<file path="src/rtl/pcs_rx_pkg.sv">
// Shared definitions for the RX PCS symbol aligner.
//   COMMA_RDN / COMMA_RDP : the two running-disparity forms of K28.5
//   lock_state_e          : symbol-lock FSM states
//   is_comma()            : true when a 10b symbol is either K28.5 form
package pcs_rx_pkg;

    localparam logic [9:0] COMMA_RDN = 10'h0FA;
    localparam logic [9:0] COMMA_RDP = 10'h305;

    typedef enum logic [1:0] {
        ST_UNLOCKED = 2'd0,
        ST_CHECK    = 2'd1,
        ST_LOCKED   = 2'd2
    } lock_state_e;

    function automatic logic is_comma(input logic [9:0] sym);
        return (sym == COMMA_RDN) || (sym == COMMA_RDP);
    endfunction

endpackage

</file>
<file path="src/rtl/pcs_rx_comma_scan.sv">
// Combinational K28.5 search over every bit offset of the two-word window.
//   win_i : window bits that any offset can reach; MSB is the earliest bit.
//           Offset p examines win_i[W+SYM_W-2-p -: SYM_W].
//   hit_o : a comma was found at some offset 0..W-1
//   pc_o  : the lowest offset holding a comma (0 when hit_o=0)
module pcs_rx_comma_scan
    import pcs_rx_pkg::*;
#(
    parameter int SYM_W = 10,
    parameter int W     = 20
) (
    input  logic [W+SYM_W-2:0]     win_i,
    output logic                   hit_o,
    output logic [$clog2(W)-1:0]   pc_o
);

    localparam int OFF_W = $clog2(W);

    logic [W-1:0] match;

    for (genvar p = 0; p < W; p++) begin : g_cmp
        assign match[p] = is_comma(win_i[W+SYM_W-2-p -: SYM_W]);
    end

    // Walk from the highest offset down so the lowest match is the one kept.
    always_comb begin
        hit_o = 1'b0;
        pc_o  = '0;
        for (int p = W-1; p >= 0; p--) begin
            if (match[p]) begin
                hit_o = 1'b1;
                pc_o  = OFF_W'(p);
            end
        end
    end

endmodule

</file>
<file path="src/rtl/pcs_rx_symbol_lock.sv">
// Comma-based symbol/word aligner with hysteretic lock tracking.
// Collects NUM_SYM unaligned symbols per word, finds K28.5 at any bit offset,
// barrel-shifts so the comma lands in lane 0, and qualifies lock.
//   clk_i            word clock
//   rst_i            asynchronous reset, active high
//   data_in_i        raw collected bits, MSB earliest in time
//   data_in_valid_i  word present this cycle; advances the pipeline
//   data_out_o       aligned word, lane 0 = data_out_o[W-1 -: SYM_W]
//   data_out_valid_o data_out_o refreshed this cycle while locked
//   sym_offset_o     bit offset applied by the shifter
//   comma_det_o      pulse: comma seen on this advance
//   lock_o           symbol lock (RxValid)
//   lock_lost_o      one-cycle pulse when lock drops
module pcs_rx_symbol_lock
    import pcs_rx_pkg::*;
#(
    parameter int SYM_W     = 10,
    parameter int NUM_SYM   = 2,
    parameter int LOCK_CNT  = 3,
    parameter int MIS_LIMIT = 4,
    parameter int TIMEOUT   = 1024
) (
    input  logic                                clk_i,
    input  logic                                rst_i,
    input  logic [NUM_SYM*SYM_W-1:0]            data_in_i,
    input  logic                                data_in_valid_i,
    output logic [NUM_SYM*SYM_W-1:0]            data_out_o,
    output logic                                data_out_valid_o,
    output logic [$clog2(NUM_SYM*SYM_W)-1:0]    sym_offset_o,
    output logic                                comma_det_o,
    output logic                                lock_o,
    output logic                                lock_lost_o
);

    localparam int W     = NUM_SYM * SYM_W;
    localparam int OFF_W = $clog2(W);
    localparam int CNT_W = $clog2(LOCK_CNT) + 1;
    localparam int MIS_W = $clog2(MIS_LIMIT) + 1;
    localparam int TMO_W = $clog2(TIMEOUT) + 1;

    localparam logic [CNT_W-1:0] CNT_LAST = CNT_W'(LOCK_CNT - 1);
    localparam logic [MIS_W-1:0] MIS_LAST = MIS_W'(MIS_LIMIT - 1);
    localparam logic [TMO_W-1:0] TMO_LAST = TMO_W'(TIMEOUT - 1);

    lock_state_e      state_q, state_d;
    logic [W-1:0]     prev_q, cur_q;
    logic [W-1:0]     data_out_q, data_out_d;
    logic             data_out_valid_q;
    logic [OFF_W-1:0] sym_offset_q, sym_offset_d;
    logic             comma_det_q;
    logic             lock_lost_q, lock_lost_d;
    logic [CNT_W-1:0] cnt_q, cnt_d;
    logic [MIS_W-1:0] mis_q, mis_d;
    logic [TMO_W-1:0] tmo_q, tmo_d;

    logic             adv;
    logic             hit;
    logic [OFF_W-1:0] pc;
    logic             aligned;
    logic             mis_end, tmo_end;

    assign adv = data_in_valid_i;

    // Only the top W+SYM_W-1 window bits can start or finish a scanned symbol.
    pcs_rx_comma_scan #(
        .SYM_W (SYM_W),
        .W     (W)
    ) u_scan (
        .win_i ({prev_q, cur_q[W-1 -: SYM_W-1]}),
        .hit_o (hit),
        .pc_o  (pc)
    );

    // A comma in any lane with the same symbol phase confirms the current
    // alignment (e.g. SKP ordered sets put commas in non-zero lanes).
    assign aligned = hit && ((int'(pc) % SYM_W) == (int'(sym_offset_q) % SYM_W));

    // Barrel shifter: take W bits starting sym_offset_q bits into the window.
    assign data_out_d = W'(({prev_q, cur_q} << sym_offset_q) >> W);

    always_comb begin
        state_d      = state_q;
        cnt_d        = cnt_q;
        mis_d        = mis_q;
        tmo_d        = tmo_q;
        sym_offset_d = sym_offset_q;
        lock_lost_d  = 1'b0;
        mis_end      = 1'b0;
        tmo_end      = 1'b0;
        if (adv) begin
            case (state_q)
                ST_UNLOCKED: begin
                    if (hit) begin
                        sym_offset_d = pc;
                        cnt_d        = CNT_W'(1);
                        mis_d        = '0;
                        tmo_d        = '0;
                        state_d      = (LOCK_CNT == 1) ? ST_LOCKED : ST_CHECK;
                    end
                end
                ST_CHECK: begin
                    if (aligned) begin
                        tmo_d = '0;
                        cnt_d = (cnt_q == '1) ? cnt_q : cnt_q + CNT_W'(1);
                        if (cnt_q == CNT_LAST) begin
                            state_d = ST_LOCKED;
                            mis_d   = '0;
                        end
                    end else if (hit) begin
                        // Re-anchor on the new phase and restart qualification.
                        sym_offset_d = pc;
                        cnt_d        = CNT_W'(1);
                        tmo_d        = '0;
                    end else if (tmo_q == TMO_LAST) begin
                        state_d = ST_UNLOCKED;
                        cnt_d   = '0;
                        tmo_d   = '0;
                    end else begin
                        tmo_d = (tmo_q == '1) ? tmo_q : tmo_q + TMO_W'(1);
                    end
                end
                ST_LOCKED: begin
                    if (aligned) begin
                        mis_d = '0;
                        tmo_d = '0;
                    end else begin
                        // Both limits are evaluated together so a coincident
                        // expiry produces a single loss event.
                        if (hit) begin
                            mis_end = (mis_q == MIS_LAST);
                            mis_d   = (mis_q == '1) ? mis_q : mis_q + MIS_W'(1);
                        end
                        tmo_end = (tmo_q == TMO_LAST);
                        tmo_d   = (tmo_q == '1) ? tmo_q : tmo_q + TMO_W'(1);
                        if (mis_end || tmo_end) begin
                            state_d     = ST_UNLOCKED;
                            lock_lost_d = 1'b1;
                            cnt_d       = '0;
                            mis_d       = '0;
                            tmo_d       = '0;
                        end
                    end
                end
                default: state_d = ST_UNLOCKED;
            endcase
        end
    end

    always_ff @(posedge clk_i or posedge rst_i) begin
        if (rst_i) begin
            state_q          <= ST_UNLOCKED;
            prev_q           <= '0;
            cur_q            <= '0;
            data_out_q       <= '0;
            data_out_valid_q <= 1'b0;
            sym_offset_q     <= '0;
            comma_det_q      <= 1'b0;
            lock_lost_q      <= 1'b0;
            cnt_q            <= '0;
            mis_q            <= '0;
            tmo_q            <= '0;
        end else begin
            state_q          <= state_d;
            sym_offset_q     <= sym_offset_d;
            cnt_q            <= cnt_d;
            mis_q            <= mis_d;
            tmo_q            <= tmo_d;
            lock_lost_q      <= lock_lost_d;
            comma_det_q      <= adv && hit;
            // Qualified with the post-update state so valid never shows
            // alongside a deasserted lock.
            data_out_valid_q <= adv && (state_d == ST_LOCKED);
            if (adv) begin
                prev_q     <= cur_q;
                cur_q      <= data_in_i;
                data_out_q <= data_out_d;
            end
        end
    end

    assign data_out_o       = data_out_q;
    assign data_out_valid_o = data_out_valid_q;
    assign sym_offset_o     = sym_offset_q;
    assign comma_det_o      = comma_det_q;
    assign lock_o           = (state_q == ST_LOCKED);
    assign lock_lost_o      = lock_lost_q;

endmodule

</file>
<file path="config.mk">
export PLATFORM = ihp-sg13g2
export DESIGN_NAME = pcs_rx_symbol_lock
export DESIGN_NICKNAME = d
export VERILOG_FILES = /design/src/rtl/pcs_rx_pkg.sv /design/src/rtl/pcs_rx_comma_scan.sv /design/src/rtl/pcs_rx_symbol_lock.sv
export SDC_FILE = /design/constraint.sdc
export NUM_CORES = 1
export LEC_CHECK = 0
export BUFFER_PORTS_ARGS = -buffer_cell sg13g2_buf_2
export CAP_MARGIN = 40
export CORE_ASPECT_RATIO = 0.8
export CORE_MARGIN = 22
export CORE_UTILIZATION = 67
export CTS_CLUSTER_DIAMETER = 100
export DETAILED_ROUTE_END_ITERATION = 12
export PLACE_DENSITY_LB_ADDON = 0.08
export SLEW_MARGIN = 20
export SYNTH_ARGS = -nofsm -noshare
export SYNTH_HDL_FRONTEND = slang
export SYNTH_SLANG_ARGS = --single-unit
</file>
<file path="constraint.sdc">
create_clock -name clk_i -period 4.1 [get_ports clk_i]
set_clock_uncertainty 0.2 [all_clocks]
set_input_delay 0.615 -clock clk_i [delete_from_list [all_inputs] [get_ports clk_i]]
set_output_delay 0.615 -clock clk_i [all_outputs]
set_load 0.01 [all_outputs]
</file>
==> results.env, run 1 <==
VIAS=6925
PLACEMENT.IO_BUFFERS=51
NUMBER_OF_MAX_FANOUT_VIOLATIONS_IN_THE_FINAL_REPORT=1
MIN_PATH_TYPE='reg -> reg'
YOSYS.AREA_SHARE.SIMPLE_PCT=23.5
CRITPATHARRIVALTIME_NS=2.92
WORST_SLEW_MARGIN_REL_PCT=83.8
TRITONCTS_BUFFERS=17
FAILED_CHECKS='fanout limit'
TRITONCTS_NUM_SINKS=87
LARGEST_NET_DEGREE_AT_THE_START_OF_GLOBAL_ROUTING=17
SYNTH_NETS=865
COUNT_OF_NETS_LEFT_WITH_ANTENNA_VIOLATIONS_AFTER_DETAIL_ROUTING=0
SYNTH_CELLS=842
NUMBER_OF_WELL_TAPS=0
SYNTHESIS.AREA_UM2=13100
POST_CTS_RESIZE_COUNT=0
WORST_SETUP_PATH_END_KIND='register'
POST_SYNTH_XOR_AREA_FRACTION_PCT=0.332
YS_WARN_COUNT=1
CRITICAL_PATH_BUF_INV_COUNT=1
REMAINING_GLOBAL_ROUTE_OVERFLOW=0
CRITICAL_PATH.SLOWEST_CELL='sg13g2_nand4_1'
FRACTION_OF_FINAL_LAYOUT_CELLS_WITH_DRIVE_STRENGTH_GREATER_THAN_1_PCT=9.60
TIMING.CRITICAL_PATH.FROM_TYPE='register'
LEAKAGEPOWER_nW=398
AREA_DELTA_SYNTH_FINAL_PCT=5.82
CELLPOWERDENSITY_nW_PER_UM2=203
DIE-WIDTH_UM=200
CAP_VIOLATIONS=0
PLACEMENTROWS=32
CRITICAL_PATH_CLASS='reg -> reg'
GP_CONGESTION=0.563
CRIT_TOP_CELL='sg13g2_mux2_1'
FINAL_ROUTED_DRC_VIOLATION_TOTAL=0
SYNTH-SEQ-AREA-SHARE_PCT=32.5
FINAL.SETUP.TNS_NS=0
DETAIL_ROUTE.WIRELENGTH_MM=28.4
TIGHTESTPINTRANSITION_NS=0.407
CRITPATHMAXFANOUT=8
DPL_WORST_SLACK_NS=1.25
CTS.ROOT.BUFFER_CELL='sg13g2_buf_8'
TOTAL_POWER_DRAW_W=0.00281
SYNTH_MUX_AREA_SHARE_PCT=20.9
IO-PIN-COUNT=52
CRITPATHMAXSTAGEDELAY_NS=0.34
ROUTED_VIA_DENSITY=7.47
WORST_PATH_DOMINANT_CELL_FAMILY='simple AND/OR/NAND/NOR gates'
DIE-AREA_UM2=33900
FINALMAXSLEWVIOLATIONS=0
TOTAL_OF_FLIP_FLOPS_PLUS_LATCHES_AFTER_SYNTHESIS=87
MAX_CLK_RATE_MHz=340
COREAREA_UM2=18900
NUM_ANTENNA_CELLS=0
SYN-MEAN-INSTANCE-AREA_UM2=15.6
FIRST_PASS_GRT_WIRE_LENGTH_MM=43.9
FIRST_ITER_VIOLATIONS=522
FINAL.SETUP.WORST_SLACK_NS=1.16
STATUS='finished with violations'
IR_WORST_VDD_mV=5.02
NUMBER_OF_ANTENNA_VIOLATIONS_AT_THE_FIRST_CHECK_IN_GLOBAL_ROUTING=0
CLOCK_TREE.HTREE_LEVEL_COUNT=4
EFFECTIVE_UTILIZATION_AT_FLOORPLAN_PCT=69.5
PATH_CLK_SLEW_NS=0.03
REPORT.FINAL.SETUP_VIOL=0
ROUTED_WIRE_LENGTH_PER_INSTANCE_UM=30.6
TRITONCTS='done'
FINALCOREUTILIZATION_PCT=73.6
DIE_HEIGHT_UM=169
FINAL_NET_COUNT=943
CRITICAL_PATH.CELL_CHAIN='buf_1 > or2_1 > nor3_1 > a22oi_1 > nand4_1 > and4_2 > and2_2 > mux2_1 > xor2_1 > and4_1 > a221oi_1 > mux2_1'
SYNTH_COMPOUND_GATE_AREA_SHARE_PCT=12.5
SYNTH_COMB_AREA_LEADER='simple AND/OR/NAND/NOR gates'
CLK_PATH_BUF_DEPTH=2
WHS_NS=0.0926
DETAILED_PLACE_HPWL_MM=22.7
CTSHOLDBUFFERS=0
FINAL-HOLD-VIOLATION-COUNT=0
GRT.TOTAL_USAGE_PCT=11.2
CTS_POST_SETUP_BUFFERS_INSERTED=0
TIMING.CRITICAL_PATH.REQUIRED_NS=4.08
FIRST_PASS_ITERS=5
FINAL_PERIOD_MINUS_WORST_SETUP_SLACK_NS=2.94
GRT_PASS1_VIAS=6566
FINAL_MIN_PERIOD_OVER_CLOCK_PERIOD_PCT=71.8
SYNTHDISTINCTLIBCELLS=39
GRT_SETUP_UNREPAIRED='false'
WORST_SKEW_PAIR.LATE_LATENCY_NS=0.30
## cell families after synthesis
family,Yosys count
flops,87
simple gates,331
xor+xnor,3
buf+inv,117
compound gates,163
mux,141
## worst register-to-register path, stage delays in order (launching register included)
cell	delay (ns)
sg13g2_dfrbpq_1	0.27
sg13g2_buf_1	0.20
sg13g2_or2_1	0.14
sg13g2_nor3_1	0.06
sg13g2_a22oi_1	0.15
sg13g2_nand4_1	0.34
sg13g2_and4_2	0.21
sg13g2_and2_2	0.10
sg13g2_mux2_1	0.13
sg13g2_xor2_1	0.22
sg13g2_and4_1	0.24
sg13g2_a221oi_1	0.33
sg13g2_mux2_1	0.24
## path summary, 6_finish.rpt
| check | slack, ns | endpoint | from | depth (start not counted) |
|---|---|---|---|---|
| min in group asynchronous | 0.42 | data_out_o[6] | rst_i | 2 |
| max | 1.16 | sym_offset_o[1] | prev_q[0] | 12 |
| min | 0.09 | prev_q[17] | cur_q[17] | 2 |
| min reg2reg | 0.09 | prev_q[17] | cur_q[17] | 2 |
| max in group asynchronous | 2.36 | prev_q[1] | rst_i | 6 |
| max reg2reg | 1.16 | sym_offset_o[1] | prev_q[0] | 12 |
## metrics by stage
stage	instances	cell area (um^2)
final	927	13900
after detailed placement	901	13100
after floorplan	842	13100
after CTS	927	13900
after global routing	927	13900
after global placement	901	13100
## sequential cells by signal (all words and copies together) (netlist names)
name and cells:
comma_det_o 1, prev_q 20, cnt_q 3, lock_lost_o 1, sym_offset_o 5, cur_q 20
data_out_o 20, state_q 2, data_out_valid_o 1, tmo_q 11, mis_q 3
## area by class of cell
type / instances / area (um^2)
multi-input cells: 638 / 7510
fillers: 868 / 4980
flip-flops and latches: 87 / 4260
repair buffers: 143 / 1130
clock buffers: 17 / 749
inverters: 33 / 181
clock inverters: 9 / 49.0
## synth_stat cells (all sizes together)
library cell	n	area, um^2
mux4	9	343
a22oi	26	282
a21oi	51	484
or4	2	29.0
nand2	86	631
a21o	5	63.5
nor4	31	414
dfrbpq	87	4260
nand3b	12	152
inv	33	181
nor2b	14	127
nand2b	25	249
xnor2	1	14.5
a221oi	14	203
and4	10	147
mux2	132	2400
xor2	2	29.0
and3	7	88.9
o21ai	67	608
buf	84	1160
or3	1	12.7
and2	16	147
nand3	24	218
nand4	12	131
or2	10	90.7
nor2	49	356
nor3	32	298
## cell usage in the layout, fill, tap and decap left out, types with 16 or more instances in the layout
cell type,count
sg13g2_buf_2,51
sg13g2_nor2_1,49
sg13g2_nand3_1,24
sg13g2_o21ai_1,67
sg13g2_buf_1,92
sg13g2_nor4_1,24
sg13g2_nand2_1,84
sg13g2_dfrbpq_1,87
sg13g2_mux2_1,132
sg13g2_inv_1,41
sg13g2_nor3_1,31
sg13g2_a22oi_1,26
sg13g2_buf_16,16
sg13g2_a21oi_1,47
sg13g2_nand2b_1,21
## metal layers
layer	routed length, um	up-vias	GRT usage, %	share of wire, %
Metal1	-	3256	-	-
Metal4	2100	29	0.330	7.4
Metal5	191	-	0	0.67
Metal3	13200	460	18.6	46
Metal2	12900	3180	26.5	45
## power breakdown
group	internal (W)	total (W)	switching [W]
clock network	0.000591	0.000877	0.000286
registers	0.00130	0.00138	0.0000810
logic	0.000247	0.000557	0.000310
total	0.00214	0.00281	0.000677
Power figures use the tool's default switching activity.
==> run 2, diff against run 1 <==
--- a/config.mk
+++ b/config.mk
@@ -5,11 +5,12 @@
 export SDC_FILE = /design/constraint.sdc
 export NUM_CORES = 1
 export LEC_CHECK = 0
+export ABC_AREA = 1
 export BUFFER_PORTS_ARGS = -buffer_cell sg13g2_buf_2
 export CAP_MARGIN = 40
 export CORE_ASPECT_RATIO = 0.8
 export CORE_MARGIN = 22
-export CORE_UTILIZATION = 67
+export CORE_UTILIZATION = 56
 export CTS_CLUSTER_DIAMETER = 100
 export DETAILED_ROUTE_END_ITERATION = 12
 export PLACE_DENSITY_LB_ADDON = 0.08
==> constraint.sdc (replaced) <==
create_clock -name clk_i -period 2.4 [get_ports clk_i]
set_clock_uncertainty 0.2 [all_clocks]
set_input_delay 0.36 -clock clk_i [delete_from_list [all_inputs] [get_ports clk_i]]
set_output_delay 0.36 -clock clk_i [all_outputs]
set_load 0.01 [all_outputs]
==> run 2 against run 1 <==
  * The flow finishes with violations (fanout limit, setup timing)
  * Clock power increased by 71%
  * Wire length rose by 0.42%
  * Setup slack got worse by 1.2 ns
  * Fmax grew 20%
  * Total power up 96%
  * Critical path type unchanged
  * Critical endpoint is now cnt_q[0]
==> results.env, run 2 <==
ROUTED_WIRE_LENGTH_PER_INSTANCE_UM=22.6
LEADING_CELL_TYPE_IN_THE_LAYOUT_FILL_AND_TAPS_EXCLUDED='sg13g2_nand2_1'
TRITONCTS_NUM_SINKS=87
TRITONCTS_BUFFERS=17
IO-PIN-COUNT=52
DETAIL_ROUTE.WIRELENGTH_MM=28.5
GRT_SETUP_UNREPAIRED='true'
YOSYS.AREA_SHARE.SIMPLE_PCT=34.5
NUMBER_OF_ANTENNA_VIOLATIONS_AT_THE_FIRST_CHECK_IN_GLOBAL_ROUTING=0
FINAL.SETUP.TNS_NS=-0.370
SYNTH_COMB_AREA_LEADER='simple AND/OR/NAND/NOR gates'
SYNTH_COMMONEST_CELLS='267 x sg13g2_nand2_1, 173 x sg13g2_o21ai_1, 104 x sg13g2_inv_1, 87 x sg13g2_dfrbpq_1, 87 x sg13g2_nor2_1'
FINALMAXSLEWVIOLATIONS=0
NFILLCELLS=1228
NUMBER_OF_WELL_TAPS=0
NUM_ANTENNA_CELLS=0
DIE-WIDTH_UM=213
TIMING.CRITICAL_PATH.REQUIRED_NS=2.38
CLK_PATH_BUF_DEPTH=2
FINAL_ROUTED_DRC_VIOLATION_TOTAL=0
COREAREA_UM2=22400
EFFECTIVE_UTILIZATION_AT_FLOORPLAN_PCT=57.5
GP_CONGESTION=0.497
MIN_PATH_TYPE='in -> reg'
AREA_DELTA_SYNTH_FINAL_PCT=16.6
SYNTH_CELLS=1073
FRACTION_OF_FINAL_LAYOUT_CELLS_WITH_DRIVE_STRENGTH_GREATER_THAN_1_PCT=16.8
PLACEMENTROWS=35
DPL_WORST_SLACK_NS=-0.0723
FAILED_CHECKS='fanout limit, setup timing'
WHS_NS=0.0228
FINAL-HOLD-VIOLATION-COUNT=0
REMAINING_GLOBAL_ROUTE_OVERFLOW=0
VIAS=7551
MOSTFREQUENTLAYOUTCELLS='252 x sg13g2_nand2_1, 173 x sg13g2_o21ai_1, 160 x sg13g2_buf_1'
DOMINANTREGCELLSYNTH='sg13g2_dfrbpq_1'
WORST_HOLD_PATH.ENDPOINT='cur_q[1]'
FINAL.SETUP.WORST_SLACK_NS=-0.0613
WORST_REG2REG_PATH_LENGTH_IN_CELLS=27
SYN-MEAN-INSTANCE-AREA_UM2=12.0
TIGHTESTPINTRANSITION_NS=0.312
CLOCK_TREE.HTREE_LEVEL_COUNT=4
LEAKAGEPOWER_nW=539
YS_WARN_COUNT=1
MAX_CLK_RATE_MHz=406
CAP_VIOLATIONS=0
SYNTH-SEQ-AREA-SHARE_PCT=33.2
CRITPATHMAXFANOUT=4
STATUS='finished with violations'
TOTAL_POWER_DRAW_W=0.00552
SYNTH.AREA.TOP_CELLS='sg13g2_dfrbpq_1 33%, sg13g2_nand2_1 15%, sg13g2_o21ai_1 12%'
SYNTHESIS.AREA_UM2=12900
COUNT_OF_NETS_LEFT_WITH_ANTENNA_VIOLATIONS_AFTER_DETAIL_ROUTING=0
YOSYS_TOP_CELL_BY_AREA='sg13g2_dfrbpq_1'
WORST_SETUP_PATH_END_KIND='register'
WORST_SKEW_PAIR.LATE_LATENCY_NS=0.30
PATH_CLK_SLEW_NS=0.03
NUMBER_OF_MAX_FANOUT_VIOLATIONS_IN_THE_FINAL_REPORT=1
DIE_HEIGHT_UM=180
SYNTHDOMINANTCELLAREASHARE_PCT=33.2
FIRST_PASS_GRT_WIRE_LENGTH_MM=44.7
SYNTH_NETS=1096
DIE-AREA_UM2=38300
POST_SYNTH_XOR_AREA_FRACTION_PCT=0.565
TOTAL_OF_FLIP_FLOPS_PLUS_LATCHES_AFTER_SYNTHESIS=87
TRITONCTS='done'
TIMING.CRITICAL_PATH.FROM_TYPE='register'
GRT_PASS1_VIAS=7494
TIMING.RR.START='prev_q[2]'
ROUTED_VIA_DENSITY=5.97
CELLPOWERDENSITY_nW_PER_UM2=368
CTS.ROOT.BUFFER_CELL='sg13g2_buf_8'
SYNTHDISTINCTLIBCELLS=35
PLACEMENT.IO_BUFFERS=51
SYNTH_MUX_AREA_SHARE_PCT=0.565
LARGEST_NET_DEGREE_AT_THE_START_OF_GLOBAL_ROUTING=17
HOLD_PATH_DEPTH=3
FIRST_PASS_ITERS=5
GRT.TOTAL_USAGE_PCT=9.93
DETAILED_PLACE_HPWL_MM=22.5
YOSYS.CELL_COUNT.TOP_TYPE='sg13g2_nand2_1'
WORST_HOLD_LAUNCH='data_in_i[1]'
REPORT.FINAL.SETUP_VIOL=17
IR_WORST_VDD_mV=9.88
FINAL_MIN_PERIOD_OVER_CLOCK_PERIOD_PCT=103
CRITICAL_PATH_CLASS='reg -> reg'
FIRST_ITER_VIOLATIONS=450
WORST_SLEW_MARGIN_REL_PCT=87.6
SYNTH_COMPOUND_GATE_AREA_SHARE_PCT=17.8
CRITPATHARRIVALTIME_NS=2.44
FINALCOREUTILIZATION_PCT=67.1
R2R_END='cnt_q[0]'
FINAL_NET_COUNT=1281
FINAL_PERIOD_MINUS_WORST_SETUP_SLACK_NS=2.46
WORST-R2R-SETUP-SLACK_NS=-0.06
[run 2: changes by cell type after synthesis, moves of 38 or more]
cell / change
sg13g2_inv_1: +72
sg13g2_mux2_1: -128
sg13g2_nand2_1: +183
sg13g2_nand3_1: +42
sg13g2_nor2_1: +38
sg13g2_o21ai_1: +106
[run 2: where the power goes]
part / internal (W) / switching [W]
Sequential: 0.00235 / 0.000154
Combinational: 0.000595 / 0.000918
Clock: 0.00101 / 0.000495
[run 2: critical path, cell delays in order, from the launching register on]
cell and delay, ns:
sg13g2_dfrbpq_2 0.19, sg13g2_buf_2 0.10, sg13g2_nor2_1 0.09, sg13g2_nand2_1 0.12
sg13g2_nor2_1 0.09, sg13g2_nand2_1 0.07, sg13g2_nand2_1 0.05, sg13g2_nor2_2 0.04
sg13g2_nand3_1 0.05, sg13g2_nand2_1 0.06, sg13g2_nand2_1 0.04, sg13g2_nand2_1 0.07
sg13g2_nand2_2 0.05, sg13g2_nand2_2 0.06, sg13g2_buf_1 0.07, sg13g2_inv_1 0.04
sg13g2_nor2_1 0.03, sg13g2_nand2_1 0.05, sg13g2_nand2_1 0.05, sg13g2_nand2b_1 0.04
sg13g2_nand3_1 0.09, sg13g2_nor2_2 0.09, sg13g2_nand3_1 0.17, sg13g2_o21ai_1 0.12
sg13g2_nand2_2 0.12, sg13g2_buf_1 0.10, sg13g2_nand3b_1 0.05, sg13g2_nand2_1 0.05
[run 2: routing by layer]
| metal | GRT usage, % | wire, um | vias up | part of all wire (%) |
|---|---|---|---|---|
| Metal1 | - | - | 3935 | - |
| Metal2 | 23.1 | 14100 | 3398 | 49 |
| Metal3 | 17.3 | 13400 | 218 | 47 |
| Metal4 | 0.0358 | 1060 | 0 | 3.7 |
| Metal5 | 0 | 0 | - | 0 |
[run 2: kinds of logic (layout without fill, tap and decap cells)]
group	Yosys count	count (layout)
AND/OR/NAND/NOR	536	536
multiplexers	4	4
buffers and inverters	199	391
XOR/XNOR	5	5
flip-flops	87	87
AO/OA/AOI/OAI	242	242
[run 2: how the worst max path moves through the flow]
stage | start | to | cells after the start
finish | prev_q[2] | cnt_q[0] | 27
global route | prev_q[0] | cnt_q[0] | 21
CTS | cur_q[16] | state_q[1] | 24
detailed placement | prev_q[7] | mis_q[1] | 22
global placement | prev_q[7] | mis_q[0] | 22
floorplan | rst_i | cnt_q[0] | 1
[run 2: final cells by class]
type	instances	area, um^2	area share, %
Sequential cell	87	4300	28.7
Inverter	125	789	5.27
Clock inverter	9	49.0	0.327
Multi-Input combinational cell	787	7040	46.9
Clock buffer	17	749	5.00
Timing Repair Buffer	240	2070	13.8
[run 2: what timing repair did]
action | 4_1_cts | 5_1_grt
hold buffers | 1 | 0
endpoints found under the setup margin | 17 | 26
pin swaps | 0 | 15
endpoints found under the hold margin | 1 | 0
gates resized for setup | 12 | 62
setup buffers | 1 | 20
[run 2: per-stage QoR]
step,instances,instance area (um^2)
floorplan,1073,12900
global placement,1217,13700
detailed placement,1217,13700
CTS,1245,14600
global route,1265,15000
finish,1265,15000
==> run 3, diff against run 2 <==
--- a/config.mk
+++ b/config.mk
@@ -5,7 +5,6 @@
 export SDC_FILE = /design/constraint.sdc
 export NUM_CORES = 1
 export LEC_CHECK = 0
-export ABC_AREA = 1
 export BUFFER_PORTS_ARGS = -buffer_cell sg13g2_buf_2
 export CAP_MARGIN = 40
 export CORE_ASPECT_RATIO = 0.8
==> run 3 against run 2 <==
  * The flow still finishes with violations (fanout limit, setup timing)
  * Design area is 0.46% higher
  * Sequential power fell by 4%
  * Critical path depth fell by 13
  * Worst hold slack improved by 0.0087 ns
  * Highest routed layer is now Metal5
==> results.env, run 3 (same netlist as run 1, synthesis figures left out) <==
WORST_SLEW_MARGIN_REL_PCT=88.3
WORST_SETUP_PATH_END_KIND='register'
FIRST_PASS_ITERS=4
FINAL_MIN_PERIOD_OVER_CLOCK_PERIOD_PCT=103
GRT_SETUP_UNREPAIRED='true'
GP_CONGESTION=0.522
FINAL_PERIOD_MINUS_WORST_SETUP_SLACK_NS=2.47
CAP_VIOLATIONS=0
TIGHTESTPINTRANSITION_NS=0.294
MAX_CLK_RATE_MHz=404
LEAKAGEPOWER_nW=606
FINAL_NET_COUNT=1039
FINAL-HOLD-VIOLATION-COUNT=0
COUNT_OF_NETS_LEFT_WITH_ANTENNA_VIOLATIONS_AFTER_DETAIL_ROUTING=0
TRITONCTS_BUFFERS=17
DETAIL_ROUTE.WIRELENGTH_MM=30.3
NUM_ANTENNA_CELLS=0
FINALMAXSLEWVIOLATIONS=0
LARGEST_NET_DEGREE_AT_THE_START_OF_GLOBAL_ROUTING=17
TIMING.CRITICAL_PATH.REQUIRED_NS=2.38
DIE-AREA_UM2=38900
PLACED_CELL_AREA_UM2=13700
ROUTED_WIRE_LENGTH_PER_INSTANCE_UM=29.6
FIRST_PASS_GRT_WIRE_LENGTH_MM=46.1
PLACEMENT.IO_BUFFERS=51
CRITPATHARRIVALTIME_NS=2.45
MULTIINPUTGATEAREA_UM2=7720
FINAL_AREA_UM2=15100
TIMING.CRITICAL_PATH.FROM_TYPE='register'
COREAREA_UM2=23300
CRITICAL_PATH_CLASS='reg -> reg'
CTS.ROOT.BUFFER_CELL='sg13g2_buf_8'
VIAS=6977
EFFECTIVE_UTILIZATION_AT_FLOORPLAN_PCT=56.4
MOSTFREQUENTLAYOUTCELLS='149 x sg13g2_buf_1, 132 x sg13g2_mux2_1, 81 x sg13g2_nand2_1'
FINAL_ROUTED_DRC_VIOLATION_TOTAL=0
CRITPATHMAXFANOUT=6
CELLPOWERDENSITY_nW_PER_UM2=327
DIE_HEIGHT_UM=181
GRT_PASS1_VIAS=6897
SEQCELLAREA_UM2=4300
FRACTION_OF_FINAL_LAYOUT_CELLS_WITH_DRIVE_STRENGTH_GREATER_THAN_1_PCT=17.0
IR_WORST_VDD_mV=8.13
DIE-WIDTH_UM=215
FAILED_CHECKS='fanout limit, setup timing'
WORST_SKEW_PAIR.LATE_LATENCY_NS=0.31
PATH_CLK_SLEW_NS=0.03
REMAINING_GLOBAL_ROUTE_OVERFLOW=0
TRITONCTS='done'
IO-PIN-COUNT=52
LEADING_CELL_TYPE_IN_THE_LAYOUT_FILL_AND_TAPS_EXCLUDED='sg13g2_buf_1'
PLACEMENTROWS=36
NUMBER_OF_WELL_TAPS=0
GRT.TOTAL_USAGE_PCT=10.1
ROUTED_VIA_DENSITY=6.82
MIN_PATH_TYPE='in -> reg'
CLOCK_TREE.HTREE_LEVEL_COUNT=4
STATUS='finished with violations'
DETAILED_PLACE_HPWL_MM=23.9
FIRST_ITER_VIOLATIONS=472
NFILLCELLS=1200
AREA_DELTA_SYNTH_FINAL_PCT=14.8
FINAL.SETUP.WORST_SLACK_NS=-0.0747
TOTAL_POWER_DRAW_W=0.00492
TRITONCTS_NUM_SINKS=87
NUMBER_OF_MAX_FANOUT_VIOLATIONS_IN_THE_FINAL_REPORT=1
REPORT.FINAL.SETUP_VIOL=19
CLK_PATH_BUF_DEPTH=2
NUMBER_OF_ANTENNA_VIOLATIONS_AT_THE_FIRST_CHECK_IN_GLOBAL_ROUTING=0
DPL_WORST_SLACK_NS=-0.0948
## run 3: cell count changes in the layout (fill, tap and decap cells not counted), sizes merged, moves of 10 or more
cell   previous run  this run
nand2           279        86
mux2              4       132
o21ai           173        67
inv             134        42
nor2             97        49
nand3            66        24
nor4             12        31
a22oi            15        26
and4              0        10
## run 3: cell type report
| class | instances | area share [%] |
|---|---|---|
| Sequential cell | 87 | 28.5 |
| Clock inverter | 9 | 0.325 |
| Timing Repair Buffer | 239 | 13.7 |
| Clock buffer | 17 | 4.98 |
| Multi-Input combinational cell | 638 | 51.3 |
| Inverter | 33 | 1.22 |
## run 3: layer usage
metal | GRT usage (%) | routed length (um) | vias to the layer above
Metal1 | - | - | 3445
Metal2 | 24.3 | 15100 | 3256
Metal3 | 16.4 | 13600 | 266
Metal4 | 0.282 | 1400 | 10
Metal5 | 0.317 | 261 | -
## run 3: per-stage QoR
stage | util (%) | hold slack (ns) | cells | TNS, ns
2_1_floorplan | - | 0.0670 | 842 | 0
3_3_place_gp | 58.9 | 0.0883 | 970 | 0
3_5_place_dp | 58.9 | 0.0923 | 970 | -0.964
4_1_cts | 62.7 | 0.0128 | 997 | 0
5_1_grt | 64.8 | 0.00336 | 1023 | -3.55
6_report | 64.8 | 0.0316 | 1023 | -0.695
## run 3: report_power, final
group | internal, W | switching, W
Clock | 0.00101 | 0.000468
Sequential | 0.00223 | 0.000166
Combinational | 0.000502 | 0.000541
Total | 0.00374 | 0.00117
## run 3: what timing repair did
item / CTS / global route
gates resized for setup: 18 / 48
hold buffers: 0 / 3
hold endpoints to repair: 0 / 3
pin swaps: 4 / 31
setup endpoints to repair: 21 / 25
setup buffers: 1 / 23
## run 3: worst paths after layout
check / start / to / slack [ns] / cells after the start
max: prev_q[0] / mis_q[2] / -0.07 / 14
min: data_in_i[0] / cur_q[0] / 0.03 / 3
max reg2reg: prev_q[0] / mis_q[2] / -0.07 / 14
min reg2reg: data_out_o[3] / data_out_o[3] / 0.10 / 2
max in group asynchronous: rst_i / prev_q[11] / 1.18 / 5
min in group asynchronous: rst_i / data_out_o[3] / 0.25 / 3
## run 3: critical path, stage by stage (launching register included)
cell and delay (ns):
sg13g2_dfrbpq_2 0.24, sg13g2_buf_8 0.10, sg13g2_or2_1 0.11, sg13g2_nor3_1 0.07, sg13g2_a22oi_1 0.13, sg13g2_nand4_1 0.22, sg13g2_and4_2 0.17, sg13g2_o21ai_1 0.17
sg13g2_a21oi_2 0.11, sg13g2_a221oi_1 0.24, sg13g2_buf_1 0.13, sg13g2_nand4_1 0.09, sg13g2_buf_2 0.12, sg13g2_nor4_2 0.18, sg13g2_nor4_2 0.08
